Note: the PDK is modified. The flow below ran on IHP SG13G2 with a modified .lib file, in which the cells' delays, pin capacitances and power were randomly rescaled. The results are therefore not those of the original IHP SG13G2. The other PDK files (.lef, .gds, wire RC) are unchanged.

--- config.mk ---
export PLATFORM = ihp-sg13g2
export DESIGN_NAME = uart_tx_arbiter
export DESIGN_NICKNAME = d
export VERILOG_FILES = /design/src/rtl/uart_tx_arbiter_pkg.sv /design/src/rtl/uart_tx_arbiter_rr_pick.sv /design/src/rtl/uart_tx_arbiter.sv
export SDC_FILE = /design/constraint.sdc
export NUM_CORES = 1
export LEC_CHECK = 0
export ABC_AREA = 1
export BUFFER_PORTS_ARGS = -buffer_cell sg13g2_buf_2
export CORE_MARGIN = 25
export CORE_UTILIZATION = 45
export DETAILED_ROUTE_END_ITERATION = 7
export GPL_ROUTABILITY_DRIVEN = 0
export LIB_FILES = /design/modified/sg13g2_stdcell_typ_1p20V_25C.lib
export PLACE_DENSITY = 0.69
export SLEW_MARGIN = 20
export SYNTH_ARGS = -nofsm -noshare
export SYNTH_HDL_FRONTEND = slang
export SYNTH_SLANG_ARGS = --single-unit
--- constraint.sdc ---
create_clock -name clk -period 1.7 [get_ports clk]
set_input_delay 0.255 -clock clk [delete_from_list [all_inputs] [get_ports clk]]
set_output_delay 0.255 -clock clk [all_outputs]
set_load 0.05 [all_outputs]
--- src/rtl/uart_tx_arbiter_pkg.sv ---
// Shared definitions for the UART transmit arbiter.
// Contents:
//   - the FSM state encoding
//   - the clock/baud constants that produce the default inter-frame gap
//     (one bit time at 27 MHz / 115200 baud, truncated to whole clocks)
package uart_tx_arbiter_pkg;

    localparam logic [1:0] ST_IDLE = 2'd0;
    localparam logic [1:0] ST_ARB  = 2'd1;
    localparam logic [1:0] ST_XFER = 2'd2;
    localparam logic [1:0] ST_GAP  = 2'd3;

    localparam int CLK_HZ         = 27_000_000;
    localparam int BAUD_RATE      = 115_200;
    localparam int FRAME_GAP_CLKS = 234;

    // Whole clocks per serial bit; 27 MHz / 115200 truncates to 234.
    function automatic int clocks_per_bit(input int clk_hz, input int baud);
        return clk_hz / baud;
    endfunction

endpackage

--- src/rtl/uart_tx_arbiter_rr_pick.sv ---
// Round-robin priority picker (purely combinational).
// Grants the first requesting index at or after ptr, wrapping modulo NUM_REQ.
// Ports:
//   req   in   NUM_REQ  request vector
//   ptr   in   PTR_W    highest-priority index this round (0..NUM_REQ-1)
//   pick  out  NUM_REQ  one-hot winner, zero when no request
module rr_pick
    import uart_tx_arbiter_pkg::*;
#(
    parameter int NUM_REQ = 3,
    parameter int PTR_W   = $clog2(NUM_REQ)
) (
    input  logic [NUM_REQ-1:0] req,
    input  logic [PTR_W-1:0]   ptr,
    output logic [NUM_REQ-1:0] pick
);

    logic found;
    int   idx;

    always_comb begin
        pick  = '0;
        found = 1'b0;
        idx   = 0;
        for (int k = 0; k < NUM_REQ; k++) begin
            // ptr never exceeds NUM_REQ-1, so one subtraction wraps it.
            idx = int'(ptr) + k;
            if (idx >= NUM_REQ) begin
                idx = idx - NUM_REQ;
            end
            if (!found && req[idx]) begin
                pick[idx] = 1'b1;
                found     = 1'b1;
            end
        end
    end

endmodule

--- src/rtl/uart_tx_arbiter.sv ---
// Frame-level round-robin arbiter in front of a UART serializer.
// One requester at a time owns the byte stream for a whole frame; bytes pass
// straight through with zero latency. Frames are separated by an idle gap,
// and a granted requester that withholds data too long is aborted.
// Ports:
//   clk        in   1          rising-edge clock
//   rst        in   1          asynchronous active-high reset
//   req        in   NUM_REQ    per-requester frame request (level)
//   req_data   in   8*NUM_REQ  per-requester byte, slice i = [8i+7:8i]
//   req_valid  in   NUM_REQ    per-requester byte valid
//   req_last   in   NUM_REQ    final byte of frame, qualified by req_valid
//   req_ready  out  NUM_REQ    byte accept, only ever on the granted bit
//   grant      out  NUM_REQ    one-hot frame owner, zero outside XFER
//   tx_data    out  8          byte to serializer
//   tx_valid   out  1          byte valid to serializer
//   tx_ready   in   1          serializer accept
//   abort      out  1          one-cycle pulse on stall timeout
//   busy       out  1          high whenever not IDLE
module uart_tx_arbiter
    import uart_tx_arbiter_pkg::*;
#(
    parameter int NUM_REQ     = 3,
    parameter int GAP_CYCLES  = FRAME_GAP_CLKS,
    parameter int STALL_LIMIT = 4095
) (
    input  logic                   clk,
    input  logic                   rst,
    input  logic [NUM_REQ-1:0]     req,
    input  logic [8*NUM_REQ-1:0]   req_data,
    input  logic [NUM_REQ-1:0]     req_valid,
    input  logic [NUM_REQ-1:0]     req_last,
    output logic [NUM_REQ-1:0]     req_ready,
    output logic [NUM_REQ-1:0]     grant,
    output logic [7:0]             tx_data,
    output logic                   tx_valid,
    input  logic                   tx_ready,
    output logic                   abort,
    output logic                   busy
);

    localparam int PW = $clog2(NUM_REQ);
    localparam int SW = $clog2(STALL_LIMIT + 1);
    // The gap counter only has to reach GAP_CYCLES-1.
    localparam int GW = (GAP_CYCLES > 1) ? $clog2(GAP_CYCLES) : 1;

    logic [1:0]         state;
    logic [PW-1:0]      gidx;
    logic [PW-1:0]      rr_ptr;
    logic [SW-1:0]      stall_cnt;
    logic [GW-1:0]      gap_cnt;

    logic [NUM_REQ-1:0] pick;
    logic [PW-1:0]      pick_idx;
    logic [PW-1:0]      next_ptr;
    logic [SW-1:0]      stall_inc;
    logic               gap_done;
    logic               fire;

    rr_pick #(
        .NUM_REQ (NUM_REQ),
        .PTR_W   (PW)
    ) u_pick (
        .req  (req),
        .ptr  (rr_ptr),
        .pick (pick)
    );

    always_comb begin
        pick_idx = '0;
        for (int i = 0; i < NUM_REQ; i++) begin
            if (pick[i]) begin
                pick_idx = PW'(i);
            end
        end
    end

    // Zero-latency byte path; everything is forced to zero outside XFER so
    // nothing can leak to the serializer while no frame is owned.
    always_comb begin
        tx_data   = 8'h00;
        tx_valid  = 1'b0;
        req_ready = '0;
        if (state == ST_XFER) begin
            tx_data         = req_data[8*int'(gidx) +: 8];
            tx_valid        = req_valid[gidx];
            req_ready[gidx] = tx_ready;
        end
    end

    assign fire      = tx_valid & tx_ready;
    assign busy      = (state != ST_IDLE);
    assign stall_inc = stall_cnt + SW'(1);
    assign next_ptr  = (gidx == PW'(NUM_REQ - 1)) ? '0 : gidx + PW'(1);
    assign gap_done  = (GAP_CYCLES == 0) || (gap_cnt == GW'(GAP_CYCLES - 1));

    always_ff @(posedge clk or posedge rst) begin
        if (rst) begin
            state     <= ST_IDLE;
            grant     <= '0;
            gidx      <= '0;
            rr_ptr    <= '0;
            stall_cnt <= '0;
            gap_cnt   <= '0;
            abort     <= 1'b0;
        end else begin
            abort <= 1'b0;
            case (state)
                ST_IDLE: begin
                    if (|req) begin
                        state <= ST_ARB;
                    end
                end
                ST_ARB: begin
                    if (|req) begin
                        state     <= ST_XFER;
                        grant     <= pick;
                        gidx      <= pick_idx;
                        stall_cnt <= '0;
                    end else begin
                        state <= ST_IDLE;
                    end
                end
                ST_XFER: begin
                    // req[g] is deliberately not looked at: only the last
                    // byte or a stall timeout can end the frame.
                    if (fire) begin
                        stall_cnt <= '0;
                        if (req_last[gidx]) begin
                            state   <= ST_GAP;
                            grant   <= '0;
                            rr_ptr  <= next_ptr;
                            gap_cnt <= '0;
                        end
                    end else if (!tx_valid) begin
                        // Serializer backpressure is not a stall; only
                        // cycles with no byte offered count.
                        stall_cnt <= stall_inc;
                        if (stall_inc == SW'(STALL_LIMIT)) begin
                            abort   <= 1'b1;
                            state   <= ST_GAP;
                            grant   <= '0;
                            rr_ptr  <= next_ptr;
                            gap_cnt <= '0;
                        end
                    end
                end
                ST_GAP: begin
                    if (gap_done) begin
                        gap_cnt <= '0;
                        state   <= (|req) ? ST_ARB : ST_IDLE;
                    end else begin
                        gap_cnt <= gap_cnt + GW'(1);
                    end
                end
                default: begin
                    state <= ST_IDLE;
                    grant <= '0;
                end
            endcase
        end
    end

endmodule

--- ihp-sg13g2_excerpts/config.mk ---
# Some lines of ihp-sg13g2/config.mk
# The design's config.mk overrides what is set with ?=.
export DONT_USE_CELLS += \
sg13g2_lgcp_1 \
sg13g2_sighold \
sg13g2_slgcp_1 \
sg13g2_dfrbp_2
export IO_PLACER_V ?= Metal2
export IO_PLACER_H ?= Metal3
export CORE_MARGIN ?= 17.5
export PLACE_DENSITY ?= 0.65
export MIN_ROUTING_LAYER    ?= Metal2
export MAX_ROUTING_LAYER    ?= Metal5
--- ihp-sg13g2_excerpts/tech.lef ---
# Some lines of ihp-sg13g2/lef/sg13g2_tech.lef
LAYER Metal1
  TYPE ROUTING ;
  DIRECTION HORIZONTAL ;
  PITCH 0.42 ;
  WIDTH 0.16 ;
END Metal1
LAYER Metal2
  TYPE ROUTING ;
  DIRECTION VERTICAL ;
  PITCH 0.48 ;
  WIDTH 0.20 ;
END Metal2
LAYER Metal3
  TYPE ROUTING ;
  DIRECTION HORIZONTAL ;
  PITCH 0.42 ;
  WIDTH 0.20 ;
END Metal3
LAYER Metal4
  TYPE ROUTING ;
  DIRECTION VERTICAL ;
  PITCH 0.48 ;
  WIDTH 0.20 ;
END Metal4
LAYER Metal5
  TYPE ROUTING ;
  DIRECTION HORIZONTAL ;
  PITCH 0.42 ;
  WIDTH 0.20 ;
END Metal5
# Some lines of ihp-sg13g2/lef/sg13g2_stdcell.lef
SITE CoreSite
  CLASS CORE ;
  SIZE 0.48 BY 3.78 ;
END CoreSite
--- ihp-sg13g2_excerpts/setRC.tcl ---
# Some lines of ihp-sg13g2/setRC.tcl
# Resistance in kohm and capacitance in pF, per um of wire. Final timing uses extracted values instead.
set_layer_rc -layer Metal2 -resistance 2.53519E-03 -capacitance 1.69121E-04
set_layer_rc -layer Metal3 -resistance 1.54329E-03 -capacitance 1.82832E-04
set_layer_rc -layer Metal4 -resistance 6.31424E-04 -capacitance 1.66454E-04
set_layer_rc -layer Metal5 -resistance 6.84051E-04 -capacitance 8.57431E-05
set_wire_rc -signal -resistance 2.07259E-03 -capacitance 1.73072E-04
set_wire_rc -clock -resistance 2.48603E-03 -capacitance 1.44812E-04
--- ihp-sg13g2_excerpts/modified/cells.lib ---
/* modified .lib (not the original values) */
/* Excerpt of the modified library that the flow read. It holds, for a selection of cell families,
   the type with the most instances after synthesis (run 1). It also covers part of the worst setup
   path after synthesis (run 1). Some of that path's arcs have their delay table, with only the
   index points near the path's slews and loads. The other tables are samples, cut to their first
   index points. Everything else is left out. */
/* /design/modified/sg13g2_stdcell_typ_1p20V_25C.lib (modified) */
library (sg13g2_stdcell_typ_1p20V_25C) {
  delay_model : table_lookup;
  capacitive_load_unit (1,pf);
  leakage_power_unit : "1pW";
  time_unit : "1ns";
  voltage_unit : "1V";
  nom_voltage : 1.2;
  power_lut_template (POWER_7x7ds1) {
    variable_1 : input_transition_time;
    variable_2 : total_output_net_capacitance;
  }
  lu_table_template (TIMING_DELAY_7x7ds1) {
    variable_1 : input_net_transition;
    variable_2 : total_output_net_capacitance;
  }
  power_lut_template (passive_POWER_7x1ds1) {
    variable_1 : input_transition_time;
  }
  cell (sg13g2_a21oi_1) {
    area : 9.072;
    cell_leakage_power : 190.032;
    pin (Y) {
      direction : "output";
      function : "!((A1*A2)+B1)";
      timing () {
        related_pin : "A1";
        timing_sense : negative_unate;
        timing_type : combinational;
        cell_rise (TIMING_DELAY_7x7ds1) {
          index_1 ("0.0186, 0.0966, 0.174");
          index_2 ("0.001, 0.0234");
          values ( \
            "0.0628597, 0.239462", \
            "0.0973481, 0.282957", \
            "0.116227, 0.319526" \
          );
        }
      }
    }
    pin (A1) {
      direction : "input";
      capacitance : 0.00421949;
    }
    pin (A2) {
      direction : "input";
      capacitance : 0.00426929;
    }
    pin (B1) {
      direction : "input";
      capacitance : 0.00402961;
    }
  }
  cell (sg13g2_and2_2) {
    area : 10.8864;
    pin (X) {
      direction : "output";
      function : "(A*B)";
      timing () {
        related_pin : "A";
        timing_sense : positive_unate;
        timing_type : combinational;
        cell_rise (TIMING_DELAY_7x7ds1) {
          index_1 ("0.0186, 0.0966");
          index_2 ("0.001, 0.0468, 0.078");
          values ( \
            "0.0902888, 0.175898, 0.224308", \
            "0.130286, 0.216821, 0.26523" \
          );
        }
      }
    }
    pin (A) {
      direction : "input";
      capacitance : 0.00251325;
    }
    pin (B) {
      direction : "input";
      capacitance : 0.00252769;
    }
  }
  cell (sg13g2_and3_1) {
    area : 12.7008;
    cell_leakage_power : 240.526;
    pin (X) {
      direction : "output";
      function : "(A*B*C)";
    }
    pin (A) {
      direction : "input";
      capacitance : 0.00251036;
    }
    pin (B) {
      direction : "input";
      capacitance : 0.00248927;
    }
    pin (C) {
      direction : "input";
      capacitance : 0.00249726;
    }
  }
  cell (sg13g2_buf_4) {
    area : 14.5152;
    pin (X) {
      direction : "output";
      function : "A";
      timing () {
        related_pin : "A";
        timing_sense : positive_unate;
        timing_type : combinational;
        cell_fall (TIMING_DELAY_7x7ds1) {
          index_1 ("0.0186, 0.0966");
          index_2 ("0.001, 0.0936");
          values ( \
            "0.0905447, 0.183637", \
            "0.144775, 0.23933" \
          );
        }
      }
    }
    pin (A) {
      direction : "input";
      capacitance : 0.003443;
    }
  }
  cell (sg13g2_buf_8) {
    area : 23.5872;
    cell_leakage_power : 1136.01;
    pin (X) {
      direction : "output";
      function : "A";
    }
    pin (A) {
      direction : "input";
      capacitance : 0.00796618;
    }
  }
  cell (sg13g2_dfrbpq_1) {
    area : 48.9888;
    cell_leakage_power : 581.988;
    pin (Q) {
      direction : "output";
      function : "IQ";
      timing () {
        related_pin : "CLK";
        timing_sense : non_unate;
        timing_type : rising_edge;
        cell_rise (TIMING_DELAY_7x7ds1) {
          index_1 ("0.0186, 0.0966, 0.174");
          index_2 ("0.001, 0.0234");
          values ( \
            "0.140681, 0.1994", \
            "0.174495, 0.233732", \
            "0.197597, 0.256725" \
          );
        }
      }
    }
    pin (CLK) {
      direction : "input";
      capacitance : 0.00373907;
      internal_power () {
        rise_power (passive_POWER_7x1ds1) {
          index_1 ("0.0186, 0.0966, 0.174");
          values ( \
            "0.00961072, 0.00927463, 0.0092976" \
          );
        }
      }
    }
    pin (D) {
      direction : "input";
      capacitance : 0.00191649;
    }
    pin (RESET_B) {
      direction : "input";
      capacitance : 0.00686699;
    }
    ff (IQ,IQN) {
      clear : "RESET_B'";
      clocked_on : "CLK";
      next_state : "D";
    }
  }
  cell (sg13g2_inv_1) {
    area : 5.4432;
    cell_leakage_power : 82.5342;
    pin (Y) {
      direction : "output";
      function : "!(A)";
      internal_power () {
        related_pin : "A";
        rise_power (POWER_7x7ds1) {
          index_1 ("0.0186, 0.0966, 0.174");
          index_2 ("0.001, 0.0234");
          values ( \
            "0.00142727, 0.00183538", \
            "0.00142684, 0.0016082", \
            "0.00159932, 0.00155584" \
          );
        }
      }
    }
    pin (A) {
      direction : "input";
      capacitance : 0.0031542;
    }
  }
  cell (sg13g2_inv_2) {
    area : 7.2576;
    pin (Y) {
      direction : "output";
      function : "!(A)";
      timing () {
        related_pin : "A";
        timing_sense : negative_unate;
        timing_type : combinational;
        cell_fall (TIMING_DELAY_7x7ds1) {
          index_1 ("0.0186, 0.0966, 0.174");
          index_2 ("0.001, 0.0468");
          values ( \
            "0.0257812, 0.106784", \
            "0.050985, 0.174701", \
            "0.0640137, 0.225273" \
          );
        }
      }
    }
    pin (A) {
      direction : "input";
      capacitance : 0.00624237;
    }
  }
  cell (sg13g2_nand2_1) {
    area : 7.2576;
    cell_leakage_power : 89.3702;
    pin (Y) {
      direction : "output";
      function : "!(A*B)";
      internal_power () {
        related_pin : "B";
        rise_power (POWER_7x7ds1) {
          index_1 ("0.0186, 0.0966, 0.174");
          index_2 ("0.001, 0.0234");
          values ( \
            "0.00205242, 0.00220766", \
            "0.00189191, 0.00206443", \
            "0.00201432, 0.00199954" \
          );
        }
      }
    }
    pin (A) {
      direction : "input";
      capacitance : 0.00288593;
    }
    pin (B) {
      direction : "input";
      capacitance : 0.00297812;
    }
  }
  cell (sg13g2_nand2_2) {
    area : 10.8864;
    pin (Y) {
      direction : "output";
      function : "!(A*B)";
      timing () {
        related_pin : "B";
        timing_sense : negative_unate;
        timing_type : combinational;
        cell_rise (TIMING_DELAY_7x7ds1) {
          index_1 ("0.0186, 0.0966");
          index_2 ("0.001, 0.0468");
          values ( \
            "0.0283046, 0.103873", \
            "0.0560886, 0.15353" \
          );
        }
      }
    }
    pin (A) {
      direction : "input";
      capacitance : 0.00559162;
    }
    pin (B) {
      direction : "input";
      capacitance : 0.00571313;
    }
  }
  cell (sg13g2_nand3_1) {
    area : 9.072;
    pin (Y) {
      direction : "output";
      function : "!(A*B*C)";
      timing () {
        related_pin : "B";
        timing_sense : negative_unate;
        timing_type : combinational;
        cell_rise (TIMING_DELAY_7x7ds1) {
          index_1 ("0.0186, 0.0966");
          index_2 ("0.001, 0.0234, 0.039");
          values ( \
            "0.0339678, 0.10706, 0.156885", \
            "0.065604, 0.156886, 0.208058" \
          );
        }
      }
    }
    pin (A) {
      direction : "input";
      capacitance : 0.00287977;
    }
    pin (B) {
      direction : "input";
      capacitance : 0.00300949;
    }
    pin (C) {
      direction : "input";
      capacitance : 0.00297917;
    }
  }
  cell (sg13g2_nor2_1) {
    area : 7.2576;
    cell_leakage_power : 111.947;
    pin (Y) {
      direction : "output";
      function : "!(A+B)";
    }
    pin (A) {
      direction : "input";
      capacitance : 0.00297987;
    }
    pin (B) {
      direction : "input";
      capacitance : 0.00286068;
    }
  }
  cell (sg13g2_nor2_2) {
    area : 10.8864;
    pin (Y) {
      direction : "output";
      function : "!(A+B)";
      timing () {
        related_pin : "B";
        timing_sense : negative_unate;
        timing_type : combinational;
        cell_rise (TIMING_DELAY_7x7ds1) {
          index_1 ("0.0186, 0.0966");
          index_2 ("0.001, 0.0234, 0.039, 0.0648");
          values ( \
            "0.0416216, 0.133085, 0.194267, 0.29448", \
            "0.0691238, 0.178544, 0.2411, 0.342015" \
          );
        }
      }
    }
    pin (A) {
      direction : "input";
      capacitance : 0.00568725;
    }
    pin (B) {
      direction : "input";
      capacitance : 0.00549223;
    }
  }
  cell (sg13g2_o21ai_1) {
    area : 9.072;
    cell_leakage_power : 140.57;
    pin (Y) {
      direction : "output";
      function : "!((A1+A2)*B1)";
      timing () {
        related_pin : "A1";
        timing_sense : negative_unate;
        timing_type : combinational;
        cell_rise (TIMING_DELAY_7x7ds1) {
          index_1 ("0.0186, 0.0966, 0.174");
          index_2 ("0.001, 0.0234");
          values ( \
            "0.0741941, 0.248226", \
            "0.105837, 0.284196", \
            "0.126411, 0.314979" \
          );
        }
      }
    }
    pin (A1) {
      direction : "input";
      capacitance : 0.00313554;
    }
    pin (A2) {
      direction : "input";
      capacitance : 0.00310676;
    }
    pin (B1) {
      direction : "input";
      capacitance : 0.00298496;
    }
  }
  cell (sg13g2_xnor2_1) {
    area : 14.5152;
    cell_leakage_power : 280.464;
    pin (Y) {
      direction : "output";
      function : "!(A^B)";
      timing () {
        related_pin : "A";
        timing_sense : non_unate;
        timing_type : combinational;
        cell_rise (TIMING_DELAY_7x7ds1) {
          index_1 ("0.0186, 0.0966");
          index_2 ("0.001, 0.0234");
          values ( \
            "0.0674512, 0.231155", \
            "0.101603, 0.271043" \
          );
        }
      }
    }
    pin (A) {
      direction : "input";
      capacitance : 0.00539692;
    }
    pin (B) {
      direction : "input";
      capacitance : 0.00488478;
    }
  }
}
# results with the modified .lib
### Yosys cells after proc, flatten, opt, wreduce, memory -nomap -nowiden

Index checks and enable logic that the tools add are counted.

| storage, ports and cells | value |
|---|---|
| flip-flop bits (word level) | 30 |
| bits of input ports | 36 |
| output and inout bits | 17 |
| word-level logic and storage cells | 133 |

| operators by class | value |
|---|---|
| add/sub/neg operators | 8 |
| magnitude comparators | 11 |
| eq/ne operators | 14 |
| shift operators | 1 |
| multiplexer cells | 68 |
| bitwise logic cells | 4 |
| reductions and logical operators | 20 |

Operator list:

| operator | number |
|---|---|
| greater-or-equal comparator 32 x 1 -> 1 bit, second input constant | 3 |
| less-than comparator 32 x 4 -> 1 bit, second input constant | 3 |
| 2-to-1 mux 32 bit | 3 |
| greater-or-equal comparator 32 x 3 -> 1 bit, second input constant | 2 |
| subtractor 32 x 3 -> 32 bit, second input constant | 2 |
| 2-to-1 mux 8 bit | 6 |
| 2-to-1 mux 12 bit | 3 |
| 2-to-1 mux 3 bit | 9 |
| 2-to-1 mux 2 bit | 13 |
| case mux 12 bit (2 select lines) | 1 |
| variable part select 24 x 6 -> 8 bit | 1 |
| 2-to-1 mux 1 bit | 21 |
| case mux 8 bit (2 select lines) | 1 |
| adder 12 x 1 -> 12 bit, second input constant | 1 |
| == test 12 bit, second input constant | 1 |
| binary-select mux 1 bit (select 2 bit) | 5 |
| AND reduction 5 bit | 2 |
| adder 8 x 1 -> 8 bit, second input constant | 1 |
| demux 1 bit (select 2 bit) | 4 |
| == test 8 bit, second input constant | 1 |
| case mux 2 bit (4 select lines) | 1 |
| AND reduction 4 bit | 2 |
| nonzero test 2 bit | 4 |
| == test 2 bit, second input constant | 3 |
| other kinds (22) | 33 |

### Depth between registers and ports, before layout

Gate-level depths: netlist (run 1).

| depth | value |
|---|---|
| depth after elaboration | 14 |
| depth in mapped cells | 13 |
| depth with buffers taken out | 13 |

### Cells and area by module

From an unflattened synthesis (run 1), not the netlist that was laid out.

| second synthesis, totals | value |
|---|---|
| cells, all modules | 312 |
| area total of the unflattened synthesis | 3721.2 um^2 |

By module, submodules not included:

| module | times used | cells an instance | area an instance (um^2) | sequential area each (um^2) |
|---|---|---|---|---|
| uart_tx_arbiter | 1 | 273 | 3396.4 | 1469.7 |
| rr_pick | 1 | 39 | 324.8 | 0.0 |

### Worst setup path before layout (run 1)

No wires, ideal clock.

| path | value |
|---|---|
| path kind | register -> register |
| from | register gidx[1] |
| to | register gap_cnt[7] |
| library setup time | 109 ps |
| arrival | 1437 ps |
| required time | 1591 ps |
| path slack | 155 ps |
| stages on the path, launching flop included | 14 |
| path buffers | 1 |
| clock period less this slack | 1545 ps |
| path through | dfrbpq_1 inv_2 nor2_2 nand2_2 nand3_1 and2_2 nand2_2 nand2_1 inv_2 nand2_2 nand3_1 buf_4 nand2_1 nand2b_2 |

| between the ends | value |
|---|---|
| longest elaborated chain between the ends | 6 |
| elaborated cells on any way between the ends | 12 |
| those cells by class | 3 x eq/ne; 7 x mux; 1 x bitwise; 1 x reduce/logical |

RTL lines:

| item | line | text |
|---|---|---|
| from (decl) | uart_tx_arbiter.sv:47 | `logic [PW-1:0] gidx;` |
| from (signal assigned) | uart_tx_arbiter.sv:117 | `gidx <= pick_idx;` |
| binary-select mux 1 bit (select 2 bit) * | uart_tx_arbiter.sv:85 | `tx_valid = req_valid[gidx];` |
| 2-to-1 mux 1 bit (implied by the code) * | uart_tx_arbiter.sv:85 |  |
| 2-to-1 mux 1 bit * | uart_tx_arbiter.sv:83 | `if (state == ST_XFER) begin` |
| named net tx_valid | uart_tx_arbiter.sv:35 | `output logic tx_valid,` |
| AND 1 bit | uart_tx_arbiter.sv:90 | `assign fire = tx_valid & tx_ready;` |
| != test 3 x 2 -> 1 bit (no source line) (tied with other cells) | n/a |  |
| AND reduction 4 bit (no source line) / case mux 8 bit (2 select lines) (equally long branches) | n/a |  |
| to (signal assigned) | uart_tx_arbiter.sv:152 | `gap_cnt <= gap_cnt + GW'(1);` |
| to (decl) | uart_tx_arbiter.sv:50 | `logic [GW-1:0] gap_cnt;` |

Mark *: on every way through the listed nets, which the timed path passes. The rest lies on a longest branch. The select of a mux whose other input is x is not followed.
A chain may end at the register's enable or synchronous reset.

### Worst setup path after layout (run 1)

| path | value |
|---|---|
| from | register stall_cnt[3] |
| to | register gap_cnt[3] |

| between the ends | value |
|---|---|
| longest elaborated chain between the ends | 4 |

RTL lines:

| item | line | text |
|---|---|---|
| from (decl) | uart_tx_arbiter.sv:49 | `logic [SW-1:0] stall_cnt;` |
| from (signal assigned) | uart_tx_arbiter.sv:137 | `stall_cnt <= stall_inc;` |
| adder 12 x 1 -> 12 bit | uart_tx_arbiter.sv:92 | `assign stall_inc = stall_cnt + SW'(1);` |
| == test 12 bit | uart_tx_arbiter.sv:138 | `if (stall_inc == SW'(STALL_LIMIT)) begin` |
| != test 3 x 2 -> 1 bit (no source line) | n/a |  |
| AND reduction 4 bit (no source line) | n/a |  |

No other way between the ends.

### Cells and area after synthesis (run 1), for the excerpt's cell types

Instances and area:

| cell type | number | area (um^2) |
|---|---|---|
| nand2_1 | 86 | 624.2 |
| inv_1 | 50 | 272.2 |
| dfrbpq_1 | 30 | 1469.7 |
| nand3_1 | 24 | 217.7 |
| o21ai_1 | 23 | 208.7 |
| nor2_1 | 17 | 123.4 |
| a21oi_1 | 14 | 127.0 |
| nand2_2 | 8 | 87.1 |
| nor2_2 | 6 | 65.3 |
| and3_1 | 3 | 38.1 |
| inv_2 | 2 | 14.5 |
| buf_8 | 1 | 23.6 |
| buf_4 | 1 | 14.5 |
| xnor2_1 | 1 | 14.5 |
| and2_2 | 1 | 10.9 |
| other types (11) | 38 | 390.0 |
| all cells | 305 | 3701.3 |

### Worst setup path after synthesis (run 1), arc by arc

No wires, ideal clock.

| start of the path | value |
|---|---|
| path kind | register -> register |
| launch clock arrival | 0.0000 ns |

Arcs:

| cell type | pins | edge in and out | slew at the input (ns) | load (pF) | arc delay (ns) |
|---|---|---|---|---|---|
| dfrbpq_1 | CLK to Q | rise to rise | 0.0000 | 0.0149 | 0.1691 |
| inv_2 | A to Y | rise to fall | 0.0636 | 0.0084 | 0.0574 |
| nor2_2 | B to Y | fall to rise | 0.0398 | 0.0323 | 0.1806 |
| nand2_2 | A to Y | rise to fall | 0.2013 | 0.0029 | 0.0800 |
| nand3_1 | B to Y | fall to rise | 0.0586 | 0.0082 | 0.0765 |
| and2_2 | A to X | rise to rise | 0.0676 | 0.0614 | 0.2242 |
| nand2_2 | A to Y | rise to fall | 0.1532 | 0.0057 | 0.0823 |
| nand2_1 | A to Y | fall to rise | 0.0601 | 0.0155 | 0.0953 |
| inv_2 | A to Y | rise to fall | 0.0987 | 0.0112 | 0.0792 |
| nand2_2 | B to Y | fall to rise | 0.0549 | 0.0117 | 0.0612 |
| nand3_1 | A to Y | rise to fall | 0.0586 | 0.0033 | 0.0823 |
| buf_4 | A to X | fall to fall | 0.0704 | 0.0254 | 0.1513 |
| nand2_1 | A to Y | fall to rise | 0.0517 | 0.0057 | 0.0541 |
| nand2b_2 | B to Y | rise to fall | 0.0475 | 0.0019 | 0.0431 |

| end of the path | value |
|---|---|
| arrival | 1.4366 ns |
| required time | 1.5912 ns |
| path slack | 0.1546 ns |

# results with the modified .lib
==> impl_metrics.prom, run 1 <==
# TYPE chip_impl_metric gauge
chip_impl_metric{name="final_layout_size_suffix_gt1_frac",unit=""} 0.331
chip_impl_metric{name="area_growth_syn_to_layout",unit="%"} 36.0
chip_impl_metric{name="grt_util_metal2",unit=""} 0.137
chip_impl_metric{name="clk_path_buf_depth",unit=""} 2
chip_impl_metric{name="final_core_utilization",unit=""} 0.642
chip_impl_metric{name="final.fill_count",unit=""} 419
chip_impl_metric{name="gr-usage-metal3",unit=""} 0.100
chip_impl_metric{name="p_leak",unit="nW"} 278
chip_impl_metric{name="finish.cell_count_without_fillers",unit=""} 411
chip_impl_info{name="path_class",value="flop to flop"} 1
chip_impl_metric{name="yosysWarningCount",unit=""} 1
chip_impl_metric{name="total_count_of_max_transition_violations_in_the_final_report",unit=""} 0
chip_impl_metric{name="vias_in_the_first_global_route",unit=""} 2176
chip_impl_info{name="min_path_type",value="flop to flop"} 1
chip_impl_metric{name="multi_input_area",unit="mm^2"} 0.00199
chip_impl_metric{name="fp.dieH",unit="um"} 141
chip_impl_metric{name="grt_antenna_before_repair",unit=""} 0
chip_impl_metric{name="dr.pass1.iters",unit=""} 4
chip_impl_metric{name="total_routed_length",unit="um"} 8560
chip_impl_metric{name="worst_skew_pair.late_latency",unit="ns"} 0.34
chip_impl_info{name="cp_top_family",value="simple AND/OR/NAND/NOR gates"} 1
chip_impl_metric{name="synth.ff_latch_count",unit=""} 30
chip_impl_metric{name="nWellTaps",unit=""} 0
chip_impl_metric{name="setup_viol",unit=""} 4
chip_impl_info{name="timing.critical_path.to_type",value="flop"} 1
chip_impl_info{name="min_from",value="grant[1]$_DFFE_PP0P_"} 1
chip_impl_metric{name="synth.lib_cells_used.distinct",unit=""} 26
chip_impl_metric{name="remaining_overflow_grt",unit=""} 0
chip_impl_info{name="worst_r2r_startpoint",value="stall_cnt[3]$_DFFE_PP0P_"} 1
chip_impl_metric{name="sw_frac_of_total",unit=""} 0.165
chip_impl_metric{name="placement_rows",unit=""} 23
chip_impl_metric{name="final_routed_wire_length_divided_by_cell_count",unit="um"} 20.8
chip_impl_metric{name="crit_fanout",unit=""} 4
chip_impl_info{name="unrepaired_setup_endpoints_after_global_routing",value="true"} 1
chip_impl_metric{name="synth_area",unit="mm^2"} 0.00370
chip_impl_metric{name="number_of_buffers_added_to_fix_hold_violations_after_cts",unit=""} 0
chip_impl_metric{name="dieArea",unit="mm^2"} 0.0198
chip_impl_info{name="timing.critical_path.mode_cell",value="nand2_2"} 1
chip_impl_info{name="globalRoute.busiestLayer",value="Metal2"} 1
chip_impl_metric{name="worstPathArrival",unit="ns"} 1.96
chip_impl_info{name="status",value="complete, but fails checks"} 1
chip_impl_metric{name="final_antenna_net_count",unit=""} 0
chip_impl_metric{name="clk_pin_slew_worst_paths",unit="ns"} 0.06
chip_impl_metric{name="numCtsBuffers",unit=""} 9
chip_impl_metric{name="drc_errors",unit=""} 0
chip_impl_info{name="crit_start",value="stall_cnt[3]$_DFFE_PP0P_"} 1
chip_impl_metric{name="ff2ff_setup_slack",unit="ns"} -0.02
chip_impl_metric{name="nets",unit=""} 447
chip_impl_info{name="cts_tree",value="done"} 1
chip_impl_metric{name="postSynthNetCount",unit=""} 341
chip_impl_metric{name="worstPathRequired",unit="ns"} 1.93
chip_impl_info{name="crit_path_top_delay_cell",value="buf_2"} 1
chip_impl_metric{name="dieWidth",unit="um"} 141
chip_impl_metric{name="drt_first_iter_violations",unit=""} 185
chip_impl_metric{name="peak_freq",unit="GHz"} 0.580
chip_impl_metric{name="final-seq-area",unit="mm^2"} 0.00148
chip_impl_info{name="cts-root-buf",value="buf_4"} 1
chip_impl_metric{name="timing.final.hold_violations",unit=""} 0
chip_impl_metric{name="synthesis.instances",unit=""} 305
chip_impl_info{name="violations",value="setup timing"} 1
chip_impl_metric{name="core",unit="mm^2"} 0.00785
chip_impl_metric{name="ir_worst_vdd",unit="mV"} 3.31
chip_impl_metric{name="portBuffers",unit=""} 52
chip_impl_metric{name="grt_pass1_wl",unit="um"} 12800
chip_impl_metric{name="timing.final.crit_share",unit=""} 1.01
chip_impl_metric{name="detailroute.via_count",unit=""} 2244
chip_impl_metric{name="post-place-cells",unit=""} 375
chip_impl_metric{name="part_of_the_power_in_combinational_logic",unit=""} 0.047
chip_impl_metric{name="drv_fanout",unit=""} 0
chip_impl_metric{name="grtUsagemetal4",unit=""} 0.000235
chip_impl_metric{name="ios",unit=""} 53
chip_impl_metric{name="initial_utilization",unit=""} 0.472
chip_impl_metric{name="synthesis.area_per_instance",unit="um^2"} 12.1
chip_impl_metric{name="timing.critical_path.slowest_cell_delay",unit="ns"} 0.22
chip_impl_metric{name="clock_tree_skew_after_final_layout",unit="ns"} 0.00397
chip_impl_metric{name="critPathBufInv",unit=""} 2
chip_impl_metric{name="dp_hpwl",unit="um"} 6310
chip_impl_metric{name="worstMarginPinSlew",unit="ns"} 0.406
chip_impl_metric{name="viasPerCell",unit=""} 5.46
chip_impl_metric{name="timing.setup.tns",unit="ns"} -0.0707
chip_impl_metric{name="p_int",unit="mW"} 1.12
chip_impl_metric{name="pwr_density_cell",unit="mW/mm^2"} 267
chip_impl_info{name="timing.critical_path.cells",value="nand2_2, nor2_2, buf_1, xnor2_1, nand2_2, nor2_2, nand3_1, nand2_2, nand3_1, buf_2, nand2_2, nand2_1"} 1
chip_impl_metric{name="yosysSeqAreaShare",unit=""} 0.397
chip_impl_metric{name="largest_net_degree_at_the_start_of_global_routing",unit=""} 9
chip_impl_metric{name="grt_use_total",unit=""} 0.0583
chip_impl_metric{name="slew_headroom",unit=""} 0.838
chip_impl_metric{name="pwr-share-seq",unit=""} 0.595
chip_impl_metric{name="final_critical_path_setup_slack",unit="ns"} -0.0240
chip_impl_metric{name="netSwitchingPower",unit="mW"} 0.222
chip_impl_metric{name="diodes",unit=""} 0
chip_impl_metric{name="clock_power_share",unit=""} 0.358
chip_impl_metric{name="layout_min_cycle_time",unit="ns"} 1.72
chip_impl_metric{name="cts.htree.levels",unit=""} 3
chip_impl_metric{name="tritoncts_num_sinks",unit=""} 30
chip_impl_info{name="crit_path_start_kind",value="flop"} 1
chip_impl_metric{name="max_cap_violations",unit=""} 0
==> worst paths after layout <==
check                                           end  depth (start not counted)
setup / recovery             gap_cnt[3]$_DFFE_PP0P_                         12
hold / removal                 grant[1]$_DFFE_PP0P_                          2
setup reg to reg             gap_cnt[3]$_DFFE_PP0P_                         12
hold reg to reg                grant[1]$_DFFE_PP0P_                          2
max in group asynchronous  stall_cnt[1]$_DFFE_PP0P_                          3
min in group asynchronous  stall_cnt[8]$_DFFE_PP0P_                          2
==> timing repair <==
item / in CTS / in global routing
setup buffers: 9 / 16
endpoints found under the setup margin: 19 / 32
pin swaps: 4 / 11
gates resized for setup: 35 / 41
==> cell usage in the layout, fill, tap and decap left out, drive strengths merged, types with 9 or more instances in the layout <==
cell type	instances
buf	109
nand2	94
inv	55
dfrbpq	30
nand3	24
o21ai	23
nor2	23
a21oi	14
nand2b	9
==> layout make-up <==
class	instances	share of cell area
Multi-Input combinational cell	217	0.395
Sequential cell	30	0.294
Timing Repair Buffer	98	0.212
Inverter	55	0.0678
Clock buffer	11	0.0317
==> worst min-delay path, stage by stage, from the launching register on <==
cell,delay (ns)
dfrbpq_1,0.17
nand2_1,0.04
nand2_1,0.05
==> per-layer routing <==
metal,vias up,routed length (um),part of all wire
Metal5,-,0,0
Metal4,0,333,0.039
Metal3,61,4050,0.47
Metal2,984,4170,0.49
Metal1,1199,-,-
==> Yosys cell counts, drive strengths merged <==
| master | count | area [um^2] |
|---|---|---|
| dfrbpq | 30 | 1470 |
| buf | 3 | 45.4 |
| and2 | 1 | 10.9 |
| nor2b | 6 | 58.1 |
| o21ai | 23 | 209 |
| nor2 | 23 | 189 |
| nand2b | 9 | 87.1 |
| a21oi | 14 | 127 |
| nor3 | 6 | 54.4 |
| a21o | 3 | 38.1 |
| xnor2 | 1 | 14.5 |
| a22oi | 2 | 21.7 |
| nand4 | 6 | 65.3 |
| and3 | 3 | 38.1 |
| nand3b | 2 | 25.4 |
| inv | 55 | 319 |
| nand2 | 94 | 711 |
| nand3 | 24 | 218 |
==> state kept, by name (all words and copies together) (netlist names) <==
signal	count
stall_cnt	12
gap_cnt	8
grant	3
gidx	2
rr_ptr	2
state	2
abort	1
==> cell families (layout without fill, tap and decap cells) <==
logic type / after synthesis / after routing / synth area share
simple gates: 174 / 174 / 0.394
xor+xnor: 1 / 1 / 0.00392
compound gates: 42 / 42 / 0.107
flops: 30 / 30 / 0.397
buf+inv: 58 / 164 / 0.0985
==> power by group through the flow <==
| stage | sequential, mW | combinational (mW) | clock (mW) |
|---|---|---|---|
| final | 0.800 | 0.0636 | 0.481 |
| after CTS | 0.799 | 0.0623 | 0.495 |
| after global placement | 0.813 | 0.0610 | 0 |
| after detailed placement | 0.813 | 0.0622 | 0 |
| after floorplan | 0.816 | 0.0191 | 0 |
| after global routing | 0.798 | 0.0691 | 0.527 |
==> metrics by stage <==
step	hold WS, ns	cell area, um^2	power, mW	setup WS, ns
final	0.287	5030	1.34	-0.0240
after floorplan	0.262	3700	0.835	0.155
after global placement	0.274	4300	0.874	0.0175
after detailed placement	0.276	4300	0.875	-0.0618
after CTS	0.291	4710	1.36	-0.0289
after global routing	0.309	5030	1.39	-0.150
(Power assumes the default switching activity.)
==> run 2: changes to the inputs <==
TNS_END_PERCENT = 30   (was not set)
clock period = 1.9 ns   (was 1.7 ns; I/O delays follow)
# results with the modified .lib
==> impl_metrics.prom, run 2 (synthesis gave the netlist of run 1 again) <==
# TYPE chip_impl_metric gauge
chip_impl_info{name="status",value="completed"} 1
chip_impl_metric{name="clock_tree_skew_after_final_layout",unit="ns"} 0.00464
chip_impl_metric{name="portBuffers",unit=""} 52
chip_impl_metric{name="grt_use_total",unit=""} 0.0546
chip_impl_metric{name="nets",unit=""} 421
chip_impl_metric{name="remaining_overflow_grt",unit=""} 0
chip_impl_metric{name="p_int",unit="mW"} 1.00
chip_impl_metric{name="core",unit="mm^2"} 0.00785
chip_impl_metric{name="slew_headroom",unit=""} 0.884
chip_impl_metric{name="viasPerCell",unit=""} 5.49
chip_impl_metric{name="crit_fanout",unit=""} 8
chip_impl_metric{name="fin_worst_hold_slack",unit="ns"} 0.288
chip_impl_metric{name="largest_net_degree_at_the_start_of_global_routing",unit=""} 9
chip_impl_metric{name="final_core_utilization",unit=""} 0.588
chip_impl_metric{name="worstMarginPinSlew",unit="ns"} 0.291
chip_impl_metric{name="ir_worst_vdd",unit="mV"} 3.58
chip_impl_metric{name="detailroute.via_count",unit=""} 2112
chip_impl_metric{name="worst_skew_pair.late_latency",unit="ns"} 0.34
chip_impl_metric{name="setup_viol",unit=""} 0
chip_impl_info{name="top_flop_regs",value="stall_cnt: 12 flops, gap_cnt: 8 flops, grant: 3 flops"} 1
chip_impl_metric{name="clock_power_share",unit=""} 0.359
chip_impl_info{name="crit_path_start_kind",value="flop"} 1
chip_impl_metric{name="dp_hpwl",unit="um"} 6210
chip_impl_metric{name="drc_errors",unit=""} 0
chip_impl_metric{name="drt_first_iter_violations",unit=""} 105
chip_impl_metric{name="ios",unit=""} 53
chip_impl_metric{name="clk_path_buf_depth",unit=""} 2
chip_impl_metric{name="grt_pass1_wl",unit="um"} 11900
chip_impl_info{name="timing.critical_path.cells",value="inv_1, nor2_2, inv_4, o21ai_1, inv_1, a21oi_1, buf_8"} 1
chip_impl_metric{name="vias_in_the_first_global_route",unit=""} 2029
chip_impl_metric{name="dieArea",unit="mm^2"} 0.0198
chip_impl_metric{name="multi_input_area",unit="mm^2"} 0.00188
chip_impl_metric{name="netSwitchingPower",unit="mW"} 0.199
chip_impl_metric{name="final_routed_wire_length_divided_by_cell_count",unit="um"} 20.6
chip_impl_metric{name="timing.critical_path.slowest_cell_delay",unit="ns"} 0.21
chip_impl_info{name="regMostFlops",value="stall_cnt"} 1
chip_impl_info{name="timing.critical_path.mode_cell",value="inv_1"} 1
chip_impl_metric{name="final.fill_count",unit=""} 458
chip_impl_metric{name="fp.dieH",unit="um"} 141
chip_impl_metric{name="largest_reg_flops",unit=""} 12
chip_impl_info{name="cts-root-buf",value="buf_4"} 1
chip_impl_metric{name="part_of_the_power_in_combinational_logic",unit=""} 0.048
chip_impl_metric{name="timing.final.hold_violations",unit=""} 0
chip_impl_metric{name="worstPathRequired",unit="ns"} 1.62
chip_impl_metric{name="final-seq-area",unit="mm^2"} 0.00147
chip_impl_info{name="cp_top_family",value="buffers and inverters"} 1
chip_impl_metric{name="timing.final.crit_share",unit=""} 0.992
chip_impl_metric{name="dieWidth",unit="um"} 141
chip_impl_metric{name="layout_min_cycle_time",unit="ns"} 1.89
chip_impl_info{name="cts_tree",value="done"} 1
chip_impl_metric{name="final_critical_path_setup_slack",unit="ns"} 0.0145
chip_impl_metric{name="timing.setup.tns",unit="ns"} 0
chip_impl_metric{name="total_count_of_max_transition_violations_in_the_final_report",unit=""} 0
chip_impl_metric{name="pwr_density_cell",unit="mW/mm^2"} 261
chip_impl_metric{name="critPathBufInv",unit=""} 4
chip_impl_metric{name="number_of_buffers_added_to_fix_hold_violations_after_cts",unit=""} 0
chip_impl_metric{name="grt_antenna_before_repair",unit=""} 0
chip_impl_metric{name="tritoncts_num_sinks",unit=""} 30
chip_impl_metric{name="diodes",unit=""} 0
chip_impl_metric{name="sw_frac_of_total",unit=""} 0.165
chip_impl_metric{name="numCtsBuffers",unit=""} 9
chip_impl_metric{name="total_routed_length",unit="um"} 7930
chip_impl_metric{name="final_layout_size_suffix_gt1_frac",unit=""} 0.252
chip_impl_metric{name="dr.pass1.iters",unit=""} 4
chip_impl_metric{name="placement_rows",unit=""} 23
chip_impl_metric{name="peak_freq",unit="GHz"} 0.530
chip_impl_info{name="mostFrequentLayoutCell",value="nand2_1"} 1
chip_impl_metric{name="p_leak",unit="nW"} 295
chip_impl_info{name="timing.critical_path.to_type",value="output pin"} 1
chip_impl_metric{name="drv_fanout",unit=""} 0
chip_impl_info{name="min_path_type",value="flop to flop"} 1
chip_impl_metric{name="pwr-share-seq",unit=""} 0.594
chip_impl_metric{name="stdcell_area",unit="mm^2"} 0.00461
chip_impl_metric{name="area_growth_syn_to_layout",unit="%"} 24.6
chip_impl_metric{name="pre_cts_ws",unit="ns"} 0.180
chip_impl_metric{name="initial_utilization",unit=""} 0.472
chip_impl_metric{name="worstPathArrival",unit="ns"} 1.60
chip_impl_metric{name="cts.htree.levels",unit=""} 3
chip_impl_info{name="mostFrequentLayoutCells",value="86 x nand2_1, 48 x inv_1, 48 x buf_2, 30 x dfrbpq_1, 24 x nand3_1"} 1
chip_impl_info{name="crit_path_top_delay_cell",value="buf_8"} 1
chip_impl_metric{name="final_antenna_net_count",unit=""} 0
chip_impl_info{name="unrepaired_setup_endpoints_after_global_routing",value="true"} 1
chip_impl_metric{name="nWellTaps",unit=""} 0
chip_impl_metric{name="max_cap_violations",unit=""} 0
chip_impl_info{name="path_class",value="flop to output pin"} 1
chip_impl_metric{name="clk_pin_slew_worst_paths",unit="ns"} 0.06
chip_impl_metric{name="placement.cell_area",unit="mm^2"} 0.00426
run 2: area by class of cell:
type,instances,share of cell area
clock buffer,11,0.0346
timing repair buffer,72,0.169
sequential,30,0.319
multi-input combinational,217,0.407
inverter,55,0.0708
run 2: routing by layer:
| layer | GRT usage | up-vias | routed length [um] |
|---|---|---|---|
| Metal3 | 0.0970 | 40 | 3880 |
| Metal1 | - | 1143 | - |
| Metal5 | 0 | - | 0 |
| Metal2 | 0.124 | 929 | 3880 |
| Metal4 | 0 | 0 | 167 |
run 2: power by group through the flow:
stage | logic [mW] | clock network [mW] | registers (mW)
final | 0.0572 | 0.432 | 0.715
after global routing | 0.0624 | 0.468 | 0.714
after CTS | 0.0567 | 0.438 | 0.715
after detailed placement | 0.0567 | 0 | 0.727
after global placement | 0.0555 | 0 | 0.727
after floorplan | 0.0171 | 0 | 0.730
run 2: final timing paths:
path	cells after the start	slack, ns	from	end
min in group asynchronous	2	0.42	rst	state[0]$_DFFE_PP0P_
setup reg to reg	10	0.19	gidx[0]$_DFFE_PP0P_	stall_cnt[1]$_DFFE_PP0P_
hold / removal	2	0.29	grant[1]$_DFFE_PP0P_	grant[1]$_DFFE_PP0P_
max in group asynchronous	3	1.11	rst	gap_cnt[2]$_DFFE_PP0P_
hold reg to reg	2	0.29	grant[1]$_DFFE_PP0P_	grant[1]$_DFFE_PP0P_
setup / recovery	7	0.01	gidx[0]$_DFFE_PP0P_	tx_data[2]
run 2: metrics by stage:
stage,power (mW),std cells
6_report,1.20,385
5_1_grt,1.24,385
4_1_cts,1.21,380
3_5_place_dp,0.784,369
3_3_place_gp,0.783,369
2_1_floorplan,0.747,305
run 2: timing repair:
item                                    4_1_cts  5_1_grt
hold endpoints to repair                      0        0
gates cloned                                  0        0
pin swaps                                     0        2
endpoints found under the setup margin        8       16
resized for setup                             8       16
setup buffers                                 0        6
run 2: tightest hold or removal path, delay by kind of cell, from the launching register on:
kind             cells  cell delay, ns
DFF                  1            0.17
and+or+nand+nor      2            0.09
==> run 3: changes to the inputs <==
CORE_UTILIZATION = 55   (was 45)
PLACE_DENSITY = 0.82   (was 0.69)
SETUP_SLACK_MARGIN = 0.5   (was not set)
# results with the modified .lib
==> impl_metrics.prom, run 3 (synthesis gave the netlist of run 1 again) <==
# TYPE chip_impl_metric gauge
chip_impl_metric{name="ir_worst_vdd",unit="mV"} 1.90
chip_impl_metric{name="part_of_the_power_in_combinational_logic",unit=""} 0.048
chip_impl_metric{name="core",unit="mm^2"} 0.00644
chip_impl_metric{name="vias_in_the_first_global_route",unit=""} 2220
chip_impl_metric{name="numCtsBuffers",unit=""} 9
chip_impl_metric{name="max_cap_violations",unit=""} 0
chip_impl_metric{name="worstPathRequired",unit="ns"} 1.62
chip_impl_metric{name="final_routed_wire_length_divided_by_cell_count",unit="um"} 21.2
chip_impl_metric{name="p_leak",unit="nW"} 176
chip_impl_info{name="crit_path_start_kind",value="flop"} 1
chip_impl_metric{name="grt_antenna_before_repair",unit=""} 0
chip_impl_metric{name="dieArea",unit="mm^2"} 0.0174
chip_impl_metric{name="timing.critical_path.slowest_cell_delay",unit="ns"} 0.20
chip_impl_metric{name="clk_pin_slew_worst_paths",unit="ns"} 0.06
chip_impl_info{name="crit_path_top_delay_cell",value="dfrbpq_2"} 1
chip_impl_metric{name="remaining_overflow_grt",unit=""} 0
chip_impl_info{name="timing.critical_path.cells",value="nor2_2, buf_2, buf_8, nand2_1, o21ai_1, inv_2, a21oi_2, buf_8"} 1
chip_impl_metric{name="tritoncts_num_sinks",unit=""} 30
chip_impl_metric{name="drt_first_iter_violations",unit=""} 155
chip_impl_info{name="timing.critical_path.to_type",value="output pin"} 1
chip_impl_metric{name="final_core_utilization",unit=""} 0.786
chip_impl_metric{name="slew_headroom",unit=""} 0.834
chip_impl_metric{name="number_of_buffers_added_to_fix_hold_violations_after_cts",unit=""} 0
chip_impl_metric{name="worstPathArrival",unit="ns"} 1.48
chip_impl_info{name="cts-root-buf",value="buf_4"} 1
chip_impl_info{name="unrepaired_setup_endpoints_after_global_routing",value="true"} 1
chip_impl_metric{name="area_growth_syn_to_layout",unit="%"} 36.7
chip_impl_metric{name="nets",unit=""} 453
chip_impl_metric{name="largest_reg_flops",unit=""} 12
chip_impl_metric{name="layout_min_cycle_time",unit="ns"} 1.76
chip_impl_metric{name="dieWidth",unit="um"} 132
chip_impl_info{name="min_path_type",value="input pin to async pin"} 1
chip_impl_metric{name="worst_skew_pair.late_latency",unit="ns"} 0.34
chip_impl_metric{name="clk_path_buf_depth",unit=""} 2
chip_impl_metric{name="total_count_of_max_transition_violations_in_the_final_report",unit=""} 0
chip_impl_metric{name="timing.final.hold_violations",unit=""} 0
chip_impl_metric{name="total_routed_length",unit="um"} 8820
chip_impl_metric{name="crit_fanout",unit=""} 8
chip_impl_metric{name="sw_frac_of_total",unit=""} 0.163
chip_impl_metric{name="ios",unit=""} 53
chip_impl_info{name="top_flop_regs",value="stall_cnt: 12 flops, gap_cnt: 8 flops, grant: 3 flops"} 1
chip_impl_metric{name="peak_freq",unit="GHz"} 0.567
chip_impl_metric{name="dr.pass1.iters",unit=""} 4
chip_impl_metric{name="timing.setup.tns",unit="ns"} 0
chip_impl_metric{name="r2r_cells",unit=""} 13
chip_impl_info{name="path_class",value="flop to output pin"} 1
chip_impl_info{name="timing.critical_path.mode_cell",value="buf_8"} 1
chip_impl_metric{name="portBuffers",unit=""} 52
chip_impl_metric{name="fp.dieH",unit="um"} 132
chip_impl_metric{name="final_antenna_net_count",unit=""} 0
chip_impl_metric{name="clock_tree_skew_after_final_layout",unit="ns"} 0.00862
chip_impl_metric{name="grt_pass1_wl",unit="um"} 13600
chip_impl_metric{name="initial_utilization",unit=""} 0.575
chip_impl_info{name="mostFrequentLayoutCells",value="79 x nand2_1, 46 x buf_2, 43 x inv_1, 41 x buf_1, 24 x nand3_1"} 1
chip_impl_metric{name="cts.htree.levels",unit=""} 3
chip_impl_metric{name="largest_net_degree_at_the_start_of_global_routing",unit=""} 9
chip_impl_metric{name="fin_worst_hold_slack",unit="ns"} 0.287
chip_impl_metric{name="timing.final.crit_share",unit=""} 0.928
chip_impl_metric{name="nWellTaps",unit=""} 0
chip_impl_info{name="status",value="completed"} 1
chip_impl_metric{name="pwr_density_cell",unit="mW/mm^2"} 237
chip_impl_metric{name="p_int",unit="mW"} 1.01
chip_impl_metric{name="final_layout_size_suffix_gt1_frac",unit=""} 0.321
chip_impl_metric{name="worstMarginPinSlew",unit="ns"} 0.415
chip_impl_metric{name="path_depth",unit=""} 8
chip_impl_metric{name="placement_rows",unit=""} 21
chip_impl_metric{name="pwr-share-seq",unit=""} 0.596
chip_impl_metric{name="dp_hpwl",unit="um"} 6200
chip_impl_info{name="cts_tree",value="done"} 1
chip_impl_metric{name="drc_errors",unit=""} 0
chip_impl_metric{name="critPathBufInv",unit=""} 4
chip_impl_info{name="regMostFlops",value="stall_cnt"} 1
chip_impl_metric{name="detailroute.via_count",unit=""} 2325
chip_impl_metric{name="drv_fanout",unit=""} 0
chip_impl_metric{name="diodes",unit=""} 0
chip_impl_info{name="cp_top_family",value="buffers and inverters"} 1
chip_impl_metric{name="clock_power_share",unit=""} 0.356
chip_impl_metric{name="setup_viol",unit=""} 0
chip_impl_info{name="mostFrequentLayoutCell",value="nand2_1"} 1
chip_impl_metric{name="viasPerCell",unit=""} 5.58
chip_impl_metric{name="netSwitchingPower",unit="mW"} 0.196
chip_impl_metric{name="grt_use_total",unit=""} 0.0681
==> run 3: cell count changes in the layout (fill, tap and decap cells not counted), sizes merged <==
cell	change
buf	+32
==> run 3: metrics by stage <==
stage	instance area, um^2	power [mW]	instances	setup slack [ns]
2_1_floorplan	3710	0.747	305	0.382
3_3_place_gp	4230	0.781	367	0.162
3_5_place_dp	4230	0.783	367	0.120
4_1_cts	4840	1.21	396	0.193
5_1_grt	5060	1.24	417	-0.00449
6_report	5060	1.20	417	0.137
==> run 3: layer usage <==
metal	routed length (um)	vias up	share of wire	global-route usage
Metal5	6	-	0.00068	0
Metal4	366	2	0.041	0.00105
Metal3	4020	83	0.46	0.111
Metal2	4430	1026	0.50	0.167
Metal1	-	1214	-	-
==> run 3: area by class of cell <==
type | instances | area [um^2]
clock buffer | 11 | 160
timing repair buffer | 104 | 1110
sequential | 30 | 1480
fill | 255 | 1380
inverter | 55 | 339
multi-input combinational | 217 | 1970
==> run 3: worst reg2reg max path: stages, from the launching register on <==
cell      delay (ns)
dfrbpq_2        0.19
nand2_2         0.09
nor2_2          0.13
nand3_1         0.13
buf_2           0.17
nor2b_2         0.10
nand3_1         0.14
nand3_1         0.13
buf_1           0.14
buf_2           0.13
nand2_2         0.08
nand3_1         0.08
nand2_1         0.08
nand2_1         0.06
==> run 3: what timing repair did <==
item,4_1_cts,5_1_grt
setup buffers,18,21
resized for setup,56,18
pin swaps,9,14
setup endpoints to repair,38,41
==> run 3: final timing paths <==
kind	start	to	slack (ns)
setup / recovery	gidx[0]$_DFFE_PP0P_	tx_data[6]	0.14
hold / removal	rst	stall_cnt[8]$_DFFE_PP0P_	0.29
setup reg to reg	stall_cnt[0]$_DFFE_PP0P_	rr_ptr[0]$_DFFE_PP0P_	0.16
hold reg to reg	gap_cnt[0]$_DFFE_PP0P_	gap_cnt[0]$_DFFE_PP0P_	0.29
max in group asynchronous	rst	stall_cnt[3]$_DFFE_PP0P_	1.10
min in group clk	gap_cnt[0]$_DFFE_PP0P_	gap_cnt[0]$_DFFE_PP0P_	0.29
==> run 3: power by group through the flow <==
stage,registers [mW],clock network (mW),logic [mW]
final,0.716,0.427,0.0581
after global routing,0.715,0.466,0.0629
after CTS,0.715,0.436,0.0560
after detailed placement,0.727,0,0.0556
after global placement,0.727,0,0.0542
after floorplan,0.729,0,0.0172
